### src/rtl/core_wb_arbiter_if.sv
// rtl/core_wb_arbiter_if.sv - Wishbone signal bundle for the two-master arbiter
// slave: arbiter side (serves m0/m1, drives the shared wb_* bus); master: requesters plus bus slave.

interface core_wb_arbiter_if #(
  parameter int ADDRESS_WIDTH = 28
);

  logic                     m0_cyc_i;
  logic                     m0_stb_i;
  logic                     m0_we_i;
  logic [3:0]               m0_sel_i;
  logic [ADDRESS_WIDTH-1:0] m0_adr_i;
  logic [31:0]              m0_data_i;
  logic                     m0_ack_o;
  logic                     m0_stall_o;
  logic                     m0_error_o;
  logic [31:0]              m0_data_o;

  logic                     m1_cyc_i;
  logic                     m1_stb_i;
  logic                     m1_we_i;
  logic [3:0]               m1_sel_i;
  logic [ADDRESS_WIDTH-1:0] m1_adr_i;
  logic [31:0]              m1_data_i;
  logic                     m1_ack_o;
  logic                     m1_stall_o;
  logic                     m1_error_o;
  logic [31:0]              m1_data_o;

  logic                     wb_cyc_o;
  logic                     wb_stb_o;
  logic                     wb_we_o;
  logic [3:0]               wb_sel_o;
  logic [ADDRESS_WIDTH-1:0] wb_adr_o;
  logic [31:0]              wb_data_o;
  logic                     wb_ack_i;
  logic                     wb_stall_i;
  logic                     wb_error_i;
  logic [31:0]              wb_data_i;

  modport slave (
    input  m0_cyc_i, m0_stb_i, m0_we_i, m0_sel_i, m0_adr_i, m0_data_i,
    output m0_ack_o, m0_stall_o, m0_error_o, m0_data_o,
    input  m1_cyc_i, m1_stb_i, m1_we_i, m1_sel_i, m1_adr_i, m1_data_i,
    output m1_ack_o, m1_stall_o, m1_error_o, m1_data_o,
    output wb_cyc_o, wb_stb_o, wb_we_o, wb_sel_o, wb_adr_o, wb_data_o,
    input  wb_ack_i, wb_stall_i, wb_error_i, wb_data_i
  );

  modport master (
    output m0_cyc_i, m0_stb_i, m0_we_i, m0_sel_i, m0_adr_i, m0_data_i,
    input  m0_ack_o, m0_stall_o, m0_error_o, m0_data_o,
    output m1_cyc_i, m1_stb_i, m1_we_i, m1_sel_i, m1_adr_i, m1_data_i,
    input  m1_ack_o, m1_stall_o, m1_error_o, m1_data_o,
    input  wb_cyc_o, wb_stb_o, wb_we_o, wb_sel_o, wb_adr_o, wb_data_o,
    output wb_ack_i, wb_stall_i, wb_error_i, wb_data_i
  );

endinterface

### src/rtl/core_wb_arbiter.sv
// rtl/core_wb_arbiter.sv - round-robin two-master Wishbone arbiter with bus watchdog
// Grant is held for the owner's whole cycle; the data path is purely combinational.

module core_wb_arbiter #(
  parameter int ADDRESS_WIDTH  = 28,
  parameter int TIMEOUT_CYCLES = 64
) (
  input  logic             wb_clk_i,
  input  logic             wb_rst_n_i,
  core_wb_arbiter_if.slave bus
);

  localparam bit WDOG_EN = (TIMEOUT_CYCLES > 0);
  localparam int CNT_W   = WDOG_EN ? $clog2(TIMEOUT_CYCLES + 1) : 1;
  localparam logic [CNT_W-1:0] CNT_LAST = CNT_W'(WDOG_EN ? TIMEOUT_CYCLES - 1 : 0);

  typedef enum logic [1:0] {
    ST_IDLE   = 2'd0,
    ST_GRANT0 = 2'd1,
    ST_GRANT1 = 2'd2,
    ST_ABORT  = 2'd3
  } state_t;

  state_t           state_q, state_d;
  logic             owner_q, owner_d;
  logic             last_grant_q, last_grant_d;
  logic [CNT_W-1:0] cnt_q, cnt_d;

  logic             granted;
  logic             pick;
  logic             own_cyc;
  logic             own_stb;
  logic             own_we;
  logic [3:0]       own_sel;
  logic [ADDRESS_WIDTH-1:0] own_adr;
  logic [31:0]      own_data;

  assign granted  = (state_q == ST_GRANT0) || (state_q == ST_GRANT1);
  assign own_cyc  = owner_q ? bus.m1_cyc_i  : bus.m0_cyc_i;
  assign own_stb  = owner_q ? bus.m1_stb_i  : bus.m0_stb_i;
  assign own_we   = owner_q ? bus.m1_we_i   : bus.m0_we_i;
  assign own_sel  = owner_q ? bus.m1_sel_i  : bus.m0_sel_i;
  assign own_adr  = owner_q ? bus.m1_adr_i  : bus.m0_adr_i;
  assign own_data = owner_q ? bus.m1_data_i : bus.m0_data_i;

  always_ff @(posedge wb_clk_i or negedge wb_rst_n_i) begin
    if (!wb_rst_n_i) begin
      state_q      <= ST_IDLE;
      owner_q      <= 1'b0;
      last_grant_q <= 1'b1;
      cnt_q        <= '0;
    end else begin
      state_q      <= state_d;
      owner_q      <= owner_d;
      last_grant_q <= last_grant_d;
      cnt_q        <= cnt_d;
    end
  end

  // Counter defaults to zero so any exit from GRANTn, ack or error clears it.
  always_comb begin
    state_d      = state_q;
    owner_d      = owner_q;
    last_grant_d = last_grant_q;
    cnt_d        = '0;
    pick         = 1'b0;
    case (state_q)
      ST_IDLE: begin
        if (bus.m0_cyc_i && bus.m1_cyc_i) begin
          pick = ~last_grant_q;
        end else begin
          pick = bus.m1_cyc_i;
        end
        if (bus.m0_cyc_i || bus.m1_cyc_i) begin
          state_d      = pick ? ST_GRANT1 : ST_GRANT0;
          owner_d      = pick;
          last_grant_d = pick;
        end
      end
      ST_GRANT0, ST_GRANT1: begin
        if (!own_cyc) begin
          state_d = ST_IDLE;
        end else if (WDOG_EN && !bus.wb_ack_i && !bus.wb_error_i) begin
          if (cnt_q == CNT_LAST) begin
            state_d = ST_ABORT;
          end else begin
            cnt_d = cnt_q + CNT_W'(1);
          end
        end
      end
      ST_ABORT: begin
        state_d = ST_IDLE;
      end
      default: begin
        state_d = ST_IDLE;
      end
    endcase
  end

  always_comb begin
    bus.wb_cyc_o   = 1'b0;
    bus.wb_stb_o   = 1'b0;
    bus.wb_we_o    = 1'b0;
    bus.wb_sel_o   = '0;
    bus.wb_adr_o   = '0;
    bus.wb_data_o  = '0;
    bus.m0_ack_o   = 1'b0;
    bus.m0_stall_o = 1'b1;
    bus.m0_error_o = 1'b0;
    bus.m0_data_o  = '1;
    bus.m1_ack_o   = 1'b0;
    bus.m1_stall_o = 1'b1;
    bus.m1_error_o = 1'b0;
    bus.m1_data_o  = '1;
    if (granted) begin
      bus.wb_cyc_o  = own_cyc;
      bus.wb_stb_o  = own_stb;
      bus.wb_we_o   = own_we;
      bus.wb_sel_o  = own_sel;
      bus.wb_adr_o  = own_adr;
      bus.wb_data_o = own_data;
      if (owner_q) begin
        bus.m1_ack_o   = bus.wb_ack_i;
        bus.m1_stall_o = bus.wb_stall_i;
        bus.m1_error_o = bus.wb_error_i;
        bus.m1_data_o  = bus.wb_data_i;
      end else begin
        bus.m0_ack_o   = bus.wb_ack_i;
        bus.m0_stall_o = bus.wb_stall_i;
        bus.m0_error_o = bus.wb_error_i;
        bus.m0_data_o  = bus.wb_data_i;
      end
    end else if (state_q == ST_ABORT) begin
      // Bus is already released; only the owner learns its cycle was killed.
      if (owner_q) begin
        bus.m1_error_o = 1'b1;
      end else begin
        bus.m0_error_o = 1'b1;
      end
    end
  end

endmodule

### src/flat_wrapper.sv
// flat-port wrapper written by rule: the top's interface ports become plain ports
module core_wb_arbiter_flat 
#(
  parameter int ADDRESS_WIDTH  = 28,
  parameter int TIMEOUT_CYCLES = 64
)
  (wb_clk_i, wb_rst_n_i, bus_m0_cyc_i, bus_m0_stb_i, bus_m0_we_i, bus_m0_sel_i, bus_m0_adr_i, bus_m0_data_i, bus_m0_ack_o, bus_m0_stall_o, bus_m0_error_o, bus_m0_data_o, bus_m1_cyc_i, bus_m1_stb_i, bus_m1_we_i, bus_m1_sel_i, bus_m1_adr_i, bus_m1_data_i, bus_m1_ack_o, bus_m1_stall_o, bus_m1_error_o, bus_m1_data_o, bus_wb_cyc_o, bus_wb_stb_o, bus_wb_we_o, bus_wb_sel_o, bus_wb_adr_o, bus_wb_data_o, bus_wb_ack_i, bus_wb_stall_i, bus_wb_error_i, bus_wb_data_i);
  core_wb_arbiter_if #(.ADDRESS_WIDTH(ADDRESS_WIDTH)) bus_i ();
  input  logic wb_clk_i;
  input  logic wb_rst_n_i;
  input wire logic [$bits(bus_i.m0_cyc_i)-1:0] bus_m0_cyc_i;
  input wire logic [$bits(bus_i.m0_stb_i)-1:0] bus_m0_stb_i;
  input wire logic [$bits(bus_i.m0_we_i)-1:0] bus_m0_we_i;
  input wire logic [$bits(bus_i.m0_sel_i)-1:0] bus_m0_sel_i;
  input wire logic [$bits(bus_i.m0_adr_i)-1:0] bus_m0_adr_i;
  input wire logic [$bits(bus_i.m0_data_i)-1:0] bus_m0_data_i;
  output wire logic [$bits(bus_i.m0_ack_o)-1:0] bus_m0_ack_o;
  output wire logic [$bits(bus_i.m0_stall_o)-1:0] bus_m0_stall_o;
  output wire logic [$bits(bus_i.m0_error_o)-1:0] bus_m0_error_o;
  output wire logic [$bits(bus_i.m0_data_o)-1:0] bus_m0_data_o;
  input wire logic [$bits(bus_i.m1_cyc_i)-1:0] bus_m1_cyc_i;
  input wire logic [$bits(bus_i.m1_stb_i)-1:0] bus_m1_stb_i;
  input wire logic [$bits(bus_i.m1_we_i)-1:0] bus_m1_we_i;
  input wire logic [$bits(bus_i.m1_sel_i)-1:0] bus_m1_sel_i;
  input wire logic [$bits(bus_i.m1_adr_i)-1:0] bus_m1_adr_i;
  input wire logic [$bits(bus_i.m1_data_i)-1:0] bus_m1_data_i;
  output wire logic [$bits(bus_i.m1_ack_o)-1:0] bus_m1_ack_o;
  output wire logic [$bits(bus_i.m1_stall_o)-1:0] bus_m1_stall_o;
  output wire logic [$bits(bus_i.m1_error_o)-1:0] bus_m1_error_o;
  output wire logic [$bits(bus_i.m1_data_o)-1:0] bus_m1_data_o;
  output wire logic [$bits(bus_i.wb_cyc_o)-1:0] bus_wb_cyc_o;
  output wire logic [$bits(bus_i.wb_stb_o)-1:0] bus_wb_stb_o;
  output wire logic [$bits(bus_i.wb_we_o)-1:0] bus_wb_we_o;
  output wire logic [$bits(bus_i.wb_sel_o)-1:0] bus_wb_sel_o;
  output wire logic [$bits(bus_i.wb_adr_o)-1:0] bus_wb_adr_o;
  output wire logic [$bits(bus_i.wb_data_o)-1:0] bus_wb_data_o;
  input wire logic [$bits(bus_i.wb_ack_i)-1:0] bus_wb_ack_i;
  input wire logic [$bits(bus_i.wb_stall_i)-1:0] bus_wb_stall_i;
  input wire logic [$bits(bus_i.wb_error_i)-1:0] bus_wb_error_i;
  input wire logic [$bits(bus_i.wb_data_i)-1:0] bus_wb_data_i;
  assign bus_i.m0_cyc_i = bus_m0_cyc_i;
  assign bus_i.m0_stb_i = bus_m0_stb_i;
  assign bus_i.m0_we_i = bus_m0_we_i;
  assign bus_i.m0_sel_i = bus_m0_sel_i;
  assign bus_i.m0_adr_i = bus_m0_adr_i;
  assign bus_i.m0_data_i = bus_m0_data_i;
  assign bus_m0_ack_o = bus_i.m0_ack_o;
  assign bus_m0_stall_o = bus_i.m0_stall_o;
  assign bus_m0_error_o = bus_i.m0_error_o;
  assign bus_m0_data_o = bus_i.m0_data_o;
  assign bus_i.m1_cyc_i = bus_m1_cyc_i;
  assign bus_i.m1_stb_i = bus_m1_stb_i;
  assign bus_i.m1_we_i = bus_m1_we_i;
  assign bus_i.m1_sel_i = bus_m1_sel_i;
  assign bus_i.m1_adr_i = bus_m1_adr_i;
  assign bus_i.m1_data_i = bus_m1_data_i;
  assign bus_m1_ack_o = bus_i.m1_ack_o;
  assign bus_m1_stall_o = bus_i.m1_stall_o;
  assign bus_m1_error_o = bus_i.m1_error_o;
  assign bus_m1_data_o = bus_i.m1_data_o;
  assign bus_wb_cyc_o = bus_i.wb_cyc_o;
  assign bus_wb_stb_o = bus_i.wb_stb_o;
  assign bus_wb_we_o = bus_i.wb_we_o;
  assign bus_wb_sel_o = bus_i.wb_sel_o;
  assign bus_wb_adr_o = bus_i.wb_adr_o;
  assign bus_wb_data_o = bus_i.wb_data_o;
  assign bus_i.wb_ack_i = bus_wb_ack_i;
  assign bus_i.wb_stall_i = bus_wb_stall_i;
  assign bus_i.wb_error_i = bus_wb_error_i;
  assign bus_i.wb_data_i = bus_wb_data_i;
  core_wb_arbiter #(.ADDRESS_WIDTH(ADDRESS_WIDTH), .TIMEOUT_CYCLES(TIMEOUT_CYCLES)) u_core (.wb_clk_i(wb_clk_i), .wb_rst_n_i(wb_rst_n_i), .bus(bus_i));
endmodule
### config.mk
export PLATFORM = ihp-sg13g2
export DESIGN_NAME = core_wb_arbiter_flat
export DESIGN_NICKNAME = d
export VERILOG_FILES = /design/src/rtl/core_wb_arbiter_if.sv /design/src/rtl/core_wb_arbiter.sv /design/src/flat_wrapper.sv
export SDC_FILE = /design/constraint.sdc
export NUM_CORES = 1
export LEC_CHECK = 0
export ABC_AREA = 1
export BUFFER_PORTS_ARGS = -buffer_cell sg13g2_buf_2
export CAP_MARGIN = 10
export CELL_PAD_IN_SITES_DETAIL_PLACEMENT = 0
export CELL_PAD_IN_SITES_GLOBAL_PLACEMENT = 2
export CORE_ASPECT_RATIO = 1.25
export CORE_MARGIN = 20
export CORE_UTILIZATION = 14
export CTS_CLUSTER_SIZE = 5
export DETAILED_ROUTE_END_ITERATION = 8
export GPL_TIMING_DRIVEN = 0
export HOLD_SLACK_MARGIN = 0.08
export PLACE_DENSITY_LB_ADDON = 0.1
export SYNTH_ARGS = -nofsm -noshare
export SYNTH_HDL_FRONTEND = slang
export SYNTH_SLANG_ARGS = --single-unit
### constraint.sdc
create_clock -name wb_clk_i -period 1.8 [get_ports wb_clk_i]
set_clock_uncertainty 0.1 [all_clocks]
set_input_delay 0.27 -clock wb_clk_i [delete_from_list [all_inputs] [get_ports wb_clk_i]]
set_output_delay 0.27 -clock wb_clk_i [all_outputs]
set_load 0.01 [all_outputs]
### ihp-sg13g2_excerpts/config.mk
# From ihp-sg13g2/config.mk (excerpt)
# The design's config.mk overrides what is set with ?=.
export DONT_USE_CELLS += \
sg13g2_lgcp_1 \
sg13g2_sighold \
sg13g2_slgcp_1 \
sg13g2_dfrbp_2
export IO_PLACER_V ?= Metal2
export IO_PLACER_H ?= Metal3
export MIN_ROUTING_LAYER    ?= Metal2
export MAX_ROUTING_LAYER    ?= Metal5
### ihp-sg13g2_excerpts/tech.lef
# From ihp-sg13g2/lef/sg13g2_tech.lef (excerpt)
LAYER Metal2
  TYPE ROUTING ;
  DIRECTION VERTICAL ;
  PITCH 0.48 ;
  WIDTH 0.20 ;
END Metal2
LAYER Metal3
  TYPE ROUTING ;
  DIRECTION HORIZONTAL ;
  PITCH 0.42 ;
  WIDTH 0.20 ;
END Metal3
LAYER Metal4
  TYPE ROUTING ;
  DIRECTION VERTICAL ;
  PITCH 0.48 ;
  WIDTH 0.20 ;
END Metal4
LAYER Metal5
  TYPE ROUTING ;
  DIRECTION HORIZONTAL ;
  PITCH 0.42 ;
  WIDTH 0.20 ;
END Metal5
# From ihp-sg13g2/lef/sg13g2_stdcell.lef (excerpt)
SITE CoreSite
  CLASS CORE ;
  SIZE 0.48 BY 3.78 ;
END CoreSite
### ihp-sg13g2_excerpts/setRC.tcl
# From ihp-sg13g2/setRC.tcl (excerpt)
# kohm/um and pF/um, for estimates until the routed wires are extracted.
set_layer_rc -layer Metal2 -resistance 2.53519E-03 -capacitance 1.69121E-04
set_layer_rc -layer Metal3 -resistance 1.54329E-03 -capacitance 1.82832E-04
set_layer_rc -layer Metal4 -resistance 6.31424E-04 -capacitance 1.66454E-04
set_layer_rc -layer Metal5 -resistance 6.84051E-04 -capacitance 8.57431E-05
set_wire_rc -signal -resistance 2.07259E-03 -capacitance 1.73072E-04
set_wire_rc -clock -resistance 2.48603E-03 -capacitance 1.44812E-04
### ihp-sg13g2_excerpts/cells.lib
/* Parts of the Liberty data used for synthesis and timing (excerpt, values as in the source).
   Cells: for some kinds of gate, the type with the most total area after synthesis (run 1). Some
   cells of the worst setup path after layout (run 1) are included. Delay tables are given for some
   arcs of that path. Where several tables fit an arc's edges, the slowest sets its delay; tables
   that set no delay on this path are left out. The other tables are samples, cut to their first
   index points. Other cells, attributes and tables are omitted. */
/* ihp-sg13g2/lib/sg13g2_stdcell_typ_1p20V_25C.lib */
library (sg13g2_stdcell_typ_1p20V_25C) {
  delay_model : table_lookup;
  capacitive_load_unit (1,pf);
  leakage_power_unit : "1pW";
  time_unit : "1ns";
  voltage_unit : "1V";
  nom_temperature : 25;
  nom_voltage : 1.2;
  operating_conditions (sg13g2_stdcell_typ_1p20V_25C) {
    process : 1;
    temperature : 25;
    voltage : 1.2;
  }
  power_lut_template (POWER_7x7ds1) {
    variable_1 : input_transition_time;
    variable_2 : total_output_net_capacitance;
  }
  lu_table_template (TIMING_DELAY_7x7ds1) {
    variable_1 : input_net_transition;
    variable_2 : total_output_net_capacitance;
  }
  cell (sg13g2_buf_2) {
    area : 9.072;
    pin (X) {
      direction : "output";
      function : "A";
      max_capacitance : 0.6;
      timing () {
        related_pin : "A";
        timing_sense : positive_unate;
        timing_type : combinational;
        cell_rise (TIMING_DELAY_7x7ds1) {
          index_1 ("0.0186, 0.0966, 0.174, 0.3294, 0.6408, 1.263, 2.5074");
          index_2 ("0.001, 0.0468, 0.078, 0.1296, 0.216, 0.36, 0.6");
          values ( \
            "0.0560683, 0.126202, 0.169967, 0.241918, 0.362315, 0.562233, 0.895548", \
            "0.0935084, 0.164723, 0.20844, 0.280341, 0.400506, 0.601202, 0.934418", \
            "0.117733, 0.190429, 0.234213, 0.306203, 0.42641, 0.626761, 0.960431", \
            "0.152792, 0.229717, 0.272788, 0.344359, 0.46425, 0.664215, 0.997503", \
            "0.200937, 0.287749, 0.330368, 0.401223, 0.520785, 0.719891, 1.05289", \
            "0.26609, 0.368462, 0.411913, 0.48229, 0.601108, 0.800279, 1.13212", \
            "0.354724, 0.48041, 0.528316, 0.600564, 0.719995, 0.917843, 1.24889" \
          );
        }
      }
    }
    pin (A) {
      direction : "input";
      capacitance : 0.00261926;
    }
  }
  cell (sg13g2_inv_1) {
    area : 5.4432;
    cell_leakage_power : 63.0032;
    pin (Y) {
      direction : "output";
      function : "!(A)";
      max_capacitance : 0.3;
    }
    pin (A) {
      direction : "input";
      capacitance : 0.00286745;
    }
  }
  cell (sg13g2_nand2_1) {
    area : 7.2576;
    cell_leakage_power : 81.2456;
    pin (Y) {
      direction : "output";
      function : "!(A*B)";
      max_capacitance : 0.3;
      internal_power () {
        related_pin : "B";
        rise_power (POWER_7x7ds1) {
          index_1 ("0.0186, 0.0966");
          index_2 ("0.001, 0.0234, 0.039");
          values ( \
            "0.00191815, 0.00206323, 0.00203896", \
            "0.00176814, 0.00192937, 0.00193448" \
          );
        }
      }
    }
    pin (A) {
      direction : "input";
      capacitance : 0.00288593;
    }
    pin (B) {
      direction : "input";
      capacitance : 0.00297812;
    }
  }
  cell (sg13g2_nor2_1) {
    area : 7.2576;
    pin (Y) {
      direction : "output";
      function : "!(A+B)";
      max_capacitance : 0.3;
      timing () {
        related_pin : "B";
        timing_sense : negative_unate;
        timing_type : combinational;
        cell_rise (TIMING_DELAY_7x7ds1) {
          index_1 ("0.0186, 0.0966, 0.174, 0.3294, 0.6408, 1.263, 2.5074");
          index_2 ("0.001, 0.0234, 0.039, 0.0648, 0.108, 0.18, 0.3");
          values ( \
            "0.0354437, 0.167884, 0.257977, 0.406183, 0.654438, 1.06774, 1.75696", \
            "0.0583183, 0.203188, 0.293381, 0.442158, 0.690831, 1.10461, 1.79402", \
            "0.0706742, 0.236449, 0.327929, 0.476635, 0.725244, 1.14, 1.82824", \
            "0.0875366, 0.294866, 0.395804, 0.54924, 0.798443, 1.21217, 1.90141", \
            "0.110238, 0.382659, 0.507416, 0.682432, 0.944948, 1.36212, 2.05097", \
            "0.139966, 0.503209, 0.664244, 0.885028, 1.19355, 1.64636, 2.34522", \
            "0.178398, 0.659607, 0.878351, 1.16965, 1.5666, 2.11326, 2.89652" \
          );
        }
      }
    }
    pin (A) {
      direction : "input";
      capacitance : 0.00304068;
    }
    pin (B) {
      direction : "input";
      capacitance : 0.00291906;
    }
  }
  cell (sg13g2_o21ai_1) {
    area : 9.072;
    cell_leakage_power : 126.64;
    pin (Y) {
      direction : "output";
      function : "!((A1+A2)*B1)";
      max_capacitance : 0.3;
      timing () {
        related_pin : "B1";
        timing_sense : negative_unate;
        timing_type : combinational;
        when : "(!A1 * A2)";
        cell_rise (TIMING_DELAY_7x7ds1) {
          index_1 ("0.0186, 0.0966, 0.174, 0.3294, 0.6408, 1.263, 2.5074");
          index_2 ("0.001, 0.0234, 0.039, 0.0648, 0.108, 0.18, 0.3");
          values ( \
            "0.0262113, 0.103863, 0.156151, 0.242507, 0.386914, 0.627693, 1.0289", \
            "0.049992, 0.147256, 0.200681, 0.287231, 0.43188, 0.672791, 1.0747", \
            "0.0625123, 0.18345, 0.241251, 0.329751, 0.474512, 0.715363, 1.11694", \
            "0.0802571, 0.241576, 0.311932, 0.411152, 0.56194, 0.803997, 1.20556", \
            "0.103777, 0.328262, 0.421662, 0.547293, 0.722422, 0.979961, 1.38616", \
            "0.13537, 0.446501, 0.576663, 0.744918, 0.972709, 1.28196, 1.72688", \
            "0.176977, 0.604649, 0.788552, 1.02673, 1.33513, 1.7471, 2.29607" \
          );
        }
      }
    }
    pin (A1) {
      direction : "input";
      capacitance : 0.00337155;
    }
    pin (A2) {
      direction : "input";
      capacitance : 0.0033406;
    }
    pin (B1) {
      direction : "input";
      capacitance : 0.00320963;
    }
  }
}
Word level (Yosys, flattened, before mapping)
Cells that the tools add are included.
Widths: inputs -> output; s select.
Storage, ports and cells
  output and inout bits: 137
  bits in registers: 11
Operators by class
  reduce and logical (&&, ||, !) cells: 10
  bitwise operators: 1
  equality and inequality tests: 7
  $add $sub $neg: 1
  multiplexer cells: 44
Operators by type and width (count)
  $mux 32: 6
  $mux 28: 2
  $mux 7: 4
  $mux 1: 24
  $mux 2: 5
  $mux 4: 2
  $add 7x1->7 const B: 1
  $eq 7x6->1 const B: 1
  $ne 3x3->1 const B: 2
  $pmux 2 s3: 1
  $eq 2x2->1 const B: 2
  $reduce_and 3->1: 1
  $eq 2x1->1 const B: 1
  $logic_and 1x1->1: 2
  $logic_not 1->1: 2
  $logic_not 2->1: 1
  $logic_or 1x1->1: 2
  $ne 2x1->1 const B: 1
  $reduce_and 2->1: 1
  $reduce_or 2->1: 1
  $not 1->1: 1

Logic depth before layout (Yosys ltp)
Gate-level depths: netlist (run 1).
  depth in word-level cells: 6
  gate-level depth with buffers: 9
  depth with buffers taken out: 9

Worst setup path before layout (run 1)
Ideal clock, no wire load.
  kind: register -> output
  start point: register u_core.state_q[0]
  end point: output port bus_wb_adr_o[0]
  arrival: 0.832 ns
  slack: 0.598 ns
  data required time: 1.430 ns
  stages on the path, launching flop included: 10
  cell sequence: dfrbpq_1 > nand2_1 > inv_1 > nor2_2 > inv_1 > nor2_2 > inv_2 > buf_4 > buf_4 > o21ai_1
On the way
  word-level cells in the longest chain between the ends: 3
RTL lines
  start: declaration: RTL line core_wb_arbiter.sv:24  | state_t state_q, state_d;
  start signal: assignment: RTL line core_wb_arbiter.sv:53  | state_q <= state_d;
  $eq 2x1->1 / $eq 2x2->1 (equally long branches): RTL line core_wb_arbiter.sv:38  | assign granted = (state_q == ST_GRANT0) || (state_q == ST_GRANT1);
  $logic_or 1x1->1 (*): RTL line core_wb_arbiter.sv:38
  $mux 28 (*): RTL line core_wb_arbiter.sv:115  | if (granted) begin
  end: declaration: RTL line flat_wrapper.sv:35  | output wire logic [$bits(bus_i.wb_adr_o)-1:0] bus_wb_adr_o;
Mark *: on every way between the ends. The rest lies on a longest branch, timed or not.

Worst setup path after layout (run 1)
  start point: register u_core.state_q[0]
  end point: output port bus_wb_adr_o[19]
The elaborated chain is that of the path after synthesis.

Cells and area after synthesis (run 1), for the excerpt's cell types
Instances and area
  nand2_1: count 144, area 1045.1 um2
  o21ai_1: count 69, area 626.0 um2
  inv_1: count 114, area 620.5 um2
  nor2_1: count 12, area 87.1 um2
  buf_2: count 2, area 18.1 um2
  types not in the excerpt (10): count 54, area 936.2 um2
  all cells: count 395, area 3333.1 um2

Cell delays on the worst setup path of the routed design (run 1)
Extracted parasitics: loads include the wires, and delays are computed at the effective capacitance, not at the whole load.
Start of the path
  kind: register -> output
  launch clock arrival: 0.1243 ns
Arc by arc
  dfrbpq_1: pins CLK->Q, edges rise->fall, input wire delay 0.0000 ns, slew at the input 0.0261 ns, fanout 3, output load 0.0148 pF, arc delay 0.1915 ns
  nand2_1: pins B->Y, edges fall->rise, input wire delay 0.0001 ns, slew at the input 0.0534 ns, fanout 1, output load 0.0033 pF, arc delay 0.0453 ns
  inv_1: pins A->Y, edges rise->fall, input wire delay 0.0000 ns, slew at the input 0.0332 ns, fanout 2, output load 0.0103 pF, arc delay 0.0472 ns
  nor2_2: pins B->Y, edges fall->rise, input wire delay 0.0001 ns, slew at the input 0.0393 ns, fanout 2, output load 0.0066 pF, arc delay 0.0546 ns
  inv_1: pins A->Y, edges rise->fall, input wire delay 0.0000 ns, slew at the input 0.0474 ns, fanout 3, output load 0.0176 pF, arc delay 0.0729 ns
  nor2_1: pins B->Y, edges fall->rise, input wire delay 0.0002 ns, slew at the input 0.0649 ns, fanout 1, output load 0.0038 pF, arc delay 0.0666 ns
  buf_2: pins A->X, edges rise->rise, input wire delay 0.0000 ns, slew at the input 0.0572 ns, fanout 2, output load 0.0115 pF, arc delay 0.0907 ns
  buf_4: pins A->X, edges rise->rise, input wire delay 0.0001 ns, slew at the input 0.0355 ns, fanout 8, output load 0.0467 pF, arc delay 0.1170 ns
  buf_1: pins A->X, edges rise->rise, input wire delay 0.0002 ns, slew at the input 0.0615 ns, fanout 3, output load 0.0153 pF, arc delay 0.1100 ns
  buf_4: pins A->X, edges rise->rise, input wire delay 0.0001 ns, slew at the input 0.0707 ns, fanout 8, output load 0.0455 pF, arc delay 0.1352 ns
  nand2_1: pins A->Y, edges rise->fall, input wire delay 0.0004 ns, slew at the input 0.0612 ns, fanout 1, output load 0.0036 pF, arc delay 0.0544 ns
  o21ai_1: pins B1->Y, edges fall->rise, input wire delay 0.0000 ns, slew at the input 0.0395 ns, fanout 1, output load 0.0050 pF, arc delay 0.0472 ns
  buf_2: pins A->X, edges rise->rise, input wire delay 0.0000 ns, slew at the input 0.0846 ns, fanout 1, output load 0.0219 pF, arc delay 0.1198 ns
At the end point
  arrival: 1.2787 ns
  data required time: 1.4300 ns
  slack: 0.1513 ns

==> summary.md, run 1 <==
| Metric | Value |
|---|---|
| First-pass GRT wire length | 27.4 mm |
| Clock Path Buffers | 2 |
| Count leader, synth | nand2_1 |
| Fmax | between 0.6 and 0.7 GHz |
| Post-Synthesis Cells | 395 |
| Number of core rows | 44 |
| Max-capacitance violation count | 0 |
| Worst rel slew slack | 0.907 |
| Fin. Hold Viols | 0 |
| Chip height | about 210 um |
| Post-synthesis net count | 566 |
| Wl on Metal2 | between 10 and 15 mm |
| Post-Route WL | 20.6 mm |
| Final period util | 0.916 |
| Die W | roughly 180 um |
| GRT Util Overall | 0.0679 |
| Outcome | completed |
| Leak pwr | around 1000 nW |
| Top-area cell type share of the netlist area | 0.314 |
| Layout fillers | between 1500 and 2000 |
| Biggest area contributors in the synthesized netlist | nand2_1 31%, o21ai_1 19%, inv_1 19% |
| Reg clk slew, reported paths | approximately 0.030 ns |
| Crit path max fanout | 8 |
| Area delta synth->final | 95.0% |
| Slowest-stage cell, CP | dfrbpq_1 |
| Cell accounting for the most synthesized area | nand2_1 |
| Post-route ant nets | 0 |
| Hold Crit Class | reg -> reg |
| Synthesized area | 3330 sq um |
| CTS tree | done |
| Pwr Density | 571 nW/um^2 |
| Library cells used by synthesis | 15 |
| Root Buffer | buf_8 |
| Area of the core | around 23000 sq um |
| Vias in the first global route | ~3200 |
| Setup CP Type | reg -> out |
| #FFs+latches synth | 11 |
| Measured slew at the worst slew-check pin | 0.233 ns |
| WL per Instance | approximately 28 um |
| Tap cells | 0 |
| Initial core utilization | 0.145 |
| Initial antenna violation count | 0 |
| Clock insertion delay at the later pin of the skew report | roughly 0.12 ns |
| Metal4 Routed Length | 420 um |
| Total area of sequential cells | between 500 and 600 sq um |
| Port bufs | roughly 300 |
| DRT Pass-1 Iters | 4 |
| Ys flop type | dfrbpq_1 |
| Sequential cell area fraction in the yosys report | 0.162 |
| H-Tree Depth | 1 |
| Clock sinks | 11 |
| Synth top cells by count | 144 x nand2_1, 114 x inv_1, 69 x o21ai_1 |
| # hold bufs at CTS | 0 |
| Unrepaired setup endpoints after global routing | no |
| GR Overflow Total | 0 |
| CP required | 1.43 ns |
| Metal3 wire len | between 8 and 9 mm |
| DR vias | between 3000 and 4000 |
| Layout cell share with drive strength beyond 1 | 0.466 |
| Place WS | -0.105 ns |
| Ys Warns | 1 |
| Mean post-synth cell area | roughly 8.4 sq um |
| Critical path endpoint category | primary output |
| Multi-input gate area | ~2000 sq um |
| Finished Core Util | 0.284 |
| CTS buffer count | 3 |
| CP max stage delay | 0.19 ns |
| Minimum clock period | 1.65 ns |
| # setup viols final | 0 |
| HPWL Detailed | ~19 mm |
| Largest net degree at the start of global routing | 9 |
| Worst VDD drop | about 0.0063 V |
| WP data arrival | about 1.3 ns |
| CP Launch Type | flip-flop |
| PnR worst setup slack | about 0.15 ns |
| Vias per cell | approximately 4.4 |
| DRC | 0 |
| Die area | 37800 sq um |
| Initial DRC Count | around 110 |
| Max-fanout violation count | 0 |
| Final net count | around 900 |
| Total power | approximately 0.0037 W |
| Pins Over Slew Limit | 0 |
| Critical Path, Cell by Cell | nand2_1 -> inv_1 -> nor2_2 -> inv_1 -> nor2_1 -> buf_2 -> buf_4 -> buf_1 -> buf_4 -> nand2_1 -> o21ai_1 -> buf_2 |
| Antenna diode instance count | 0 |
| Ports | between 300 and 400 |
| RePlAce Congestion | about 0.56 |
[worst paths after layout]
kind / slack [ns] / depth (start not counted) / endpoint / from
worst min register to register: 0.17 / 1 / u_core.cnt_q[0] / u_core.cnt_q[0]
max in group asynchronous: 1.07 / 2 / u_core.owner_q / wb_rst_n_i
worst min-delay path: 0.17 / 1 / u_core.cnt_q[0] / u_core.cnt_q[0]
worst max register to register: 0.67 / 7 / u_core.state_q[1] / u_core.cnt_q[0]
min in group asynchronous: 0.24 / 1 / u_core.cnt_q[5] / wb_rst_n_i
worst max-delay path: 0.15 / 12 / bus_wb_adr_o[19] / u_core.state_q[0]
[what timing repair did]
item / in CTS / in global routing
setup buffers: 1 / 3
endpoints found under the setup margin: 77 / 92
pin swaps: 1 / 3
resized for setup: 10 / 24
[where the power goes]
| group | switching [W] | total [W] | internal (W) |
|---|---|---|---|
| combinational | 0.00176 | 0.00310 | 0.00134 |
| clock | 0.0000601 | 0.000185 | 0.000124 |
| sequential | 0.0000264 | 0.000424 | 0.000398 |
| total | 0.00185 | 0.00371 | 0.00187 |
[per-stage QoR]
step / area [sq um] / instances / TNS, ns / hold WS [ns]
6_report: 6500 / 732 / 0 / 0.169
4_1_cts: 6380 / 729 / 0 / 0.169
5_1_grt: 6500 / 732 / 0 / 0.183
2_1_floorplan: 3330 / 395 / 0 / 0.146
3_3_place_gp: 6120 / 702 / 0 / 0.158
3_5_place_dp: 6280 / 724 / -1.25 / 0.160
[state kept, by name (all words and copies together) (netlist names)]
| name | count |
|---|---|
| u_core.state_q | 2 |
| u_core.last_grant_q | 1 |
| u_core.owner_q | 1 |
| u_core.cnt_q | 7 |
[metal layers]
metal,up-vias,part of all wire,global-route usage
Metal1,1832,-,-
Metal3,32,0.42,0.100
Metal4,0,0.020,0
Metal2,1392,0.56,0.180
Metal5,-,0,0
[area by class of cell]
type	instances	share of cell area
Multi-Input combinational cell	248	0.304
Sequential cell	11	0.0829
Buffer	21	0.0304
Clock inverter	1	0.000838
Inverter	115	0.0966
Clock buffer	3	0.0109
Timing Repair Buffer	333	0.475
[cell usage in the layout, fill, tap and decap left out, drive strengths merged]
| cell type | instances |
|---|---|
| nand3 | 4 |
| inv | 116 |
| o21ai | 69 |
| nand4 | 1 |
| buf | 357 |
| a21oi | 3 |
| dfrbpq | 11 |
| nand2 | 144 |
| nor2 | 15 |
| nor2b | 2 |
| nor3 | 10 |
[cell families after synthesis]
family / share of synthesized area
AND/OR/NAND/NOR: 0.396
buffers and inverters: 0.246
flip-flops: 0.162
AO/OA/AOI/OAI: 0.196
[critical path: cells and delay by family, from the launching register on]
kind            cells  cell delay [ns]
compound gates      1             0.05
buf+inv             7             0.70
flops               1             0.19
simple gates        4             0.22
Power figures use the tool's default switching activity.
==> inputs of run 2 (changes only) <==
--- a/config.mk
+++ b/config.mk
@@ -17,7 +17,7 @@
 export DETAILED_ROUTE_END_ITERATION = 8
 export GPL_TIMING_DRIVEN = 0
 export HOLD_SLACK_MARGIN = 0.08
-export PLACE_DENSITY_LB_ADDON = 0.1
+export PLACE_DENSITY = 0.91
 export SYNTH_ARGS = -nofsm -noshare
 export SYNTH_HDL_FRONTEND = slang
 export SYNTH_SLANG_ARGS = --single-unit
==> summary.md, run 2 (synthesized netlist as in run 1, its figures left out) <==
| Metric | Value |
|---|---|
| Fin. Hold Viols | 0 (unchanged) |
| # setup viols final | 0 (unchanged) |
| Initial core utilization | 0.145 (unchanged) |
| Initial antenna violation count | 0 (unchanged) |
| Final net count | 904 (unchanged) |
| GR Overflow Total | 0 (unchanged) |
| Die area | 37800 sq um (unchanged) |
| Minimum clock period | 1.67 ns (was 1.65 ns) |
| Crit path max fanout | 8 (unchanged) |
| Worst hold slack | 0.173 ns (was 0.169 ns) |
| Wl on Metal2 | 11.2 mm (was 11.5 mm) |
| CTS buffer count | 3 (unchanged) |
| Number of core rows | 44 (unchanged) |
| Commonest non-fill, non-tap cells in the layout | 316 x buf_2, 144 x nand2_1, 114 x inv_1 (was 316 x buf_2, 144 x nand2_1, 115 x inv_1) |
| Metal4 Routed Length | 171 um (was 420 um) |
| Critical path endpoint category | primary output (unchanged) |
| Post-Route WL | 19.6 mm (was 20.6 mm) |
| Leak pwr | 1050 nW (was 1040 nW) |
| RePlAce Congestion | 0.579 (was 0.563) |
| Worst r2r path cells | 7 (unchanged) |
| First-pass GRT wire length | 26.4 mm (was 27.4 mm) |
| # hold bufs at CTS | 0 (unchanged) |
| CTS tree | done (unchanged) |
| Worst VDD drop | 0.0115 V (was 0.00628 V) |
| Layout Cells excl Fill | 732 (unchanged) |
| Unrepaired setup endpoints after global routing | no (unchanged) |
| Clock insertion delay at the later pin of the skew report | 0.13 ns (was 0.12 ns) |
| Min-delay src | u_core.cnt_q[0] (unchanged) |
| Area of the core | 22900 sq um (unchanged) |
| Post-route ant nets | 0 (unchanged) |
| Max reg flops | 7 (unchanged) |
| Measured slew at the worst slew-check pin | 0.249 ns (was 0.233 ns) |
| Pins Over Slew Limit | 0 (unchanged) |
| Max-fanout violation count | 0 (unchanged) |
| Clock Path Buffers | 2 (unchanged) |
| Chip height | 213 um (unchanged) |
| CP Launch Type | flip-flop (unchanged) |
| Antenna diode instance count | 0 (unchanged) |
| Port bufs | 307 (unchanged) |
| Metal3 wire len | 8.28 mm (was 8.69 mm) |
| WP data arrival | 1.30 ns (was 1.28 ns) |
| Largest regs | u_core.cnt_q x7, u_core.state_q x2 (unchanged) |
| Outcome | completed (unchanged) |
| DRC | 0 (unchanged) |
| Post-Place Cell Area | 6280 sq um (unchanged) |
| HPWL Detailed | 17.9 mm (was 18.9 mm) |
| Cell Count Post-Placement | 724 (unchanged) |
| Max-capacitance violation count | 0 (unchanged) |
| Layout fillers | 1700 (was 1741) |
| Layout cell share with drive strength beyond 1 | 0.467 (was 0.466) |
| WL per Instance | 26.8 um (was 28.2 um) |
| Worst rel slew slack | 0.901 (was 0.907) |
| CP required | 1.43 ns (about the same) |
| Tap cells | 0 (unchanged) |
| Area delta synth->final | 95.7% (was 95.0%) |
| Die W | 178 um (unchanged) |
| Initial DRC Count | 115 (was 113) |
| Hold path depth | 1 (unchanged) |
| RR Startpoint | u_core.cnt_q[0] (unchanged) |
| Root Buffer | buf_8 (unchanged) |
| Reg2reg end | u_core.state_q[1] (unchanged) |
| Ports | 308 (unchanged) |
| Place WS | -0.369 ns (was -0.105 ns) |
| DR vias | 3389 (was 3256) |
| Reg clk slew, reported paths | 0.03 ns (about the same) |
| Largest net degree at the start of global routing | 9 (unchanged) |
| Fin area | 6520 sq um (was 6500 sq um) |
| Setup CP Type | reg -> out (unchanged) |
| Vias in the first global route | 3312 (was 3159) |
| DRT Pass-1 Iters | 4 (unchanged) |
| H-Tree Depth | 1 (unchanged) |
| Vias per cell | 4.63 (was 4.45) |
| Clock sinks | 11 (unchanged) |
| FF-to-FF setup slack | 0.67 ns (about the same) |
| Hold Crit Class | reg -> reg (unchanged) |
| PnR worst setup slack | 0.131 ns (was 0.151 ns) |
| Pwr Density | 574 nW/um^2 (was 571 nW/um^2) |
| Hold Path Sink | u_core.cnt_q[0] (unchanged) |
| Fmax | 0.599 GHz (was 0.607 GHz) |
| Commonest non-fill, non-tap cell in the layout | buf_2 (unchanged) |
| GRT Util Overall | 0.0641 (was 0.0679) |
| Most flop-heavy register | u_core.cnt_q (unchanged) |
| Final period util | 0.927 (was 0.916) |
| Top Layer Used | Metal4 (unchanged) |
-- run 2: cell types whose count changed in the layout (fill, tap and decap cells not counted) --
| cell | change |
|---|---|
| buf_1 | +3 |
| buf_4 | -7 |
| buf_8 | +4 |
| dfrbpq_1 | -2 |
| dfrbpq_2 | +2 |
| inv_1 | -1 |
| inv_2 | +1 |
| nor2_1 | -1 |
| nor2_2 | +1 |
-- run 2: per-stage QoR --
| stage | utilization | TNS, ns | power [W] |
|---|---|---|---|
| after floorplan | - | 0 | 0.00174 |
| after global placement | 0.267 | 0 | 0.00327 |
| after detailed placement | 0.274 | -6.50 | 0.00339 |
| after CTS | 0.282 | 0 | 0.00372 |
| after global routing | 0.285 | 0 | 0.00409 |
| final | 0.285 | 0 | 0.00374 |
-- run 2: metal layers --
| metal | track usage | vias to the layer above |
|---|---|---|
| Metal1 | - | 1831 |
| Metal2 | 0.167 | 1525 |
| Metal3 | 0.0966 | 33 |
| Metal4 | 0 | 0 |
| Metal5 | 0 | - |
-- run 2: worst max-delay path, cell delays in order (launching register included) --
cell	delay (ns)
dfrbpq_2	0.19
nand2_1	0.04
inv_1	0.05
nor2_2	0.06
inv_2	0.05
nor2_2	0.06
buf_8	0.08
inv_2	0.04
buf_4	0.09
buf_8	0.08
buf_4	0.08
buf_2	0.11
o21ai_1	0.11
buf_2	0.12
-- run 2: worst max-delay path by stage --
| stage | from | to | slack, ns | depth (start not counted) |
|---|---|---|---|---|
| final | u_core.state_q[0] | bus_wb_data_o[28] | 0.13 | 13 |
| after global placement | u_core.state_q[1] | bus_wb_adr_o[15] | 0.18 | 9 |
| after global routing | u_core.state_q[1] | bus_wb_adr_o[15] | 0.003 | 13 |
| after floorplan | u_core.state_q[0] | bus_wb_adr_o[0] | 0.60 | 9 |
| after CTS | u_core.state_q[0] | bus_wb_adr_o[9] | 0.004 | 12 |
| after detailed placement | u_core.state_q[0] | bus_m0_data_o[25] | -0.37 | 13 |
-- run 2: power breakdown --
group / switching (W) / internal (W)
sequential: 0.0000248 / 0.000402
clock: 0.0000622 / 0.000124
combinational: 0.00176 / 0.00137
total: 0.00185 / 0.00190
-- run 2: area by class of cell --
type	count	area, sq um	share of cell area
inverter	115	630	0.0965
multi-input combinational	248	1980	0.303
sequential	11	543	0.0832
timing repair buffer	333	3100	0.475
clock buffer	3	70.8	0.0108
buffer	21	201	0.0309
clock inverter	1	5.44	0.000834
-- run 2: timing repair --
| action | CTS | global route |
|---|---|---|
| setup buffers | 3 | 1 |
| pin swaps | 1 | 2 |
| endpoints found under the setup margin | 80 | 103 |
| gates resized for setup | 16 | 17 |
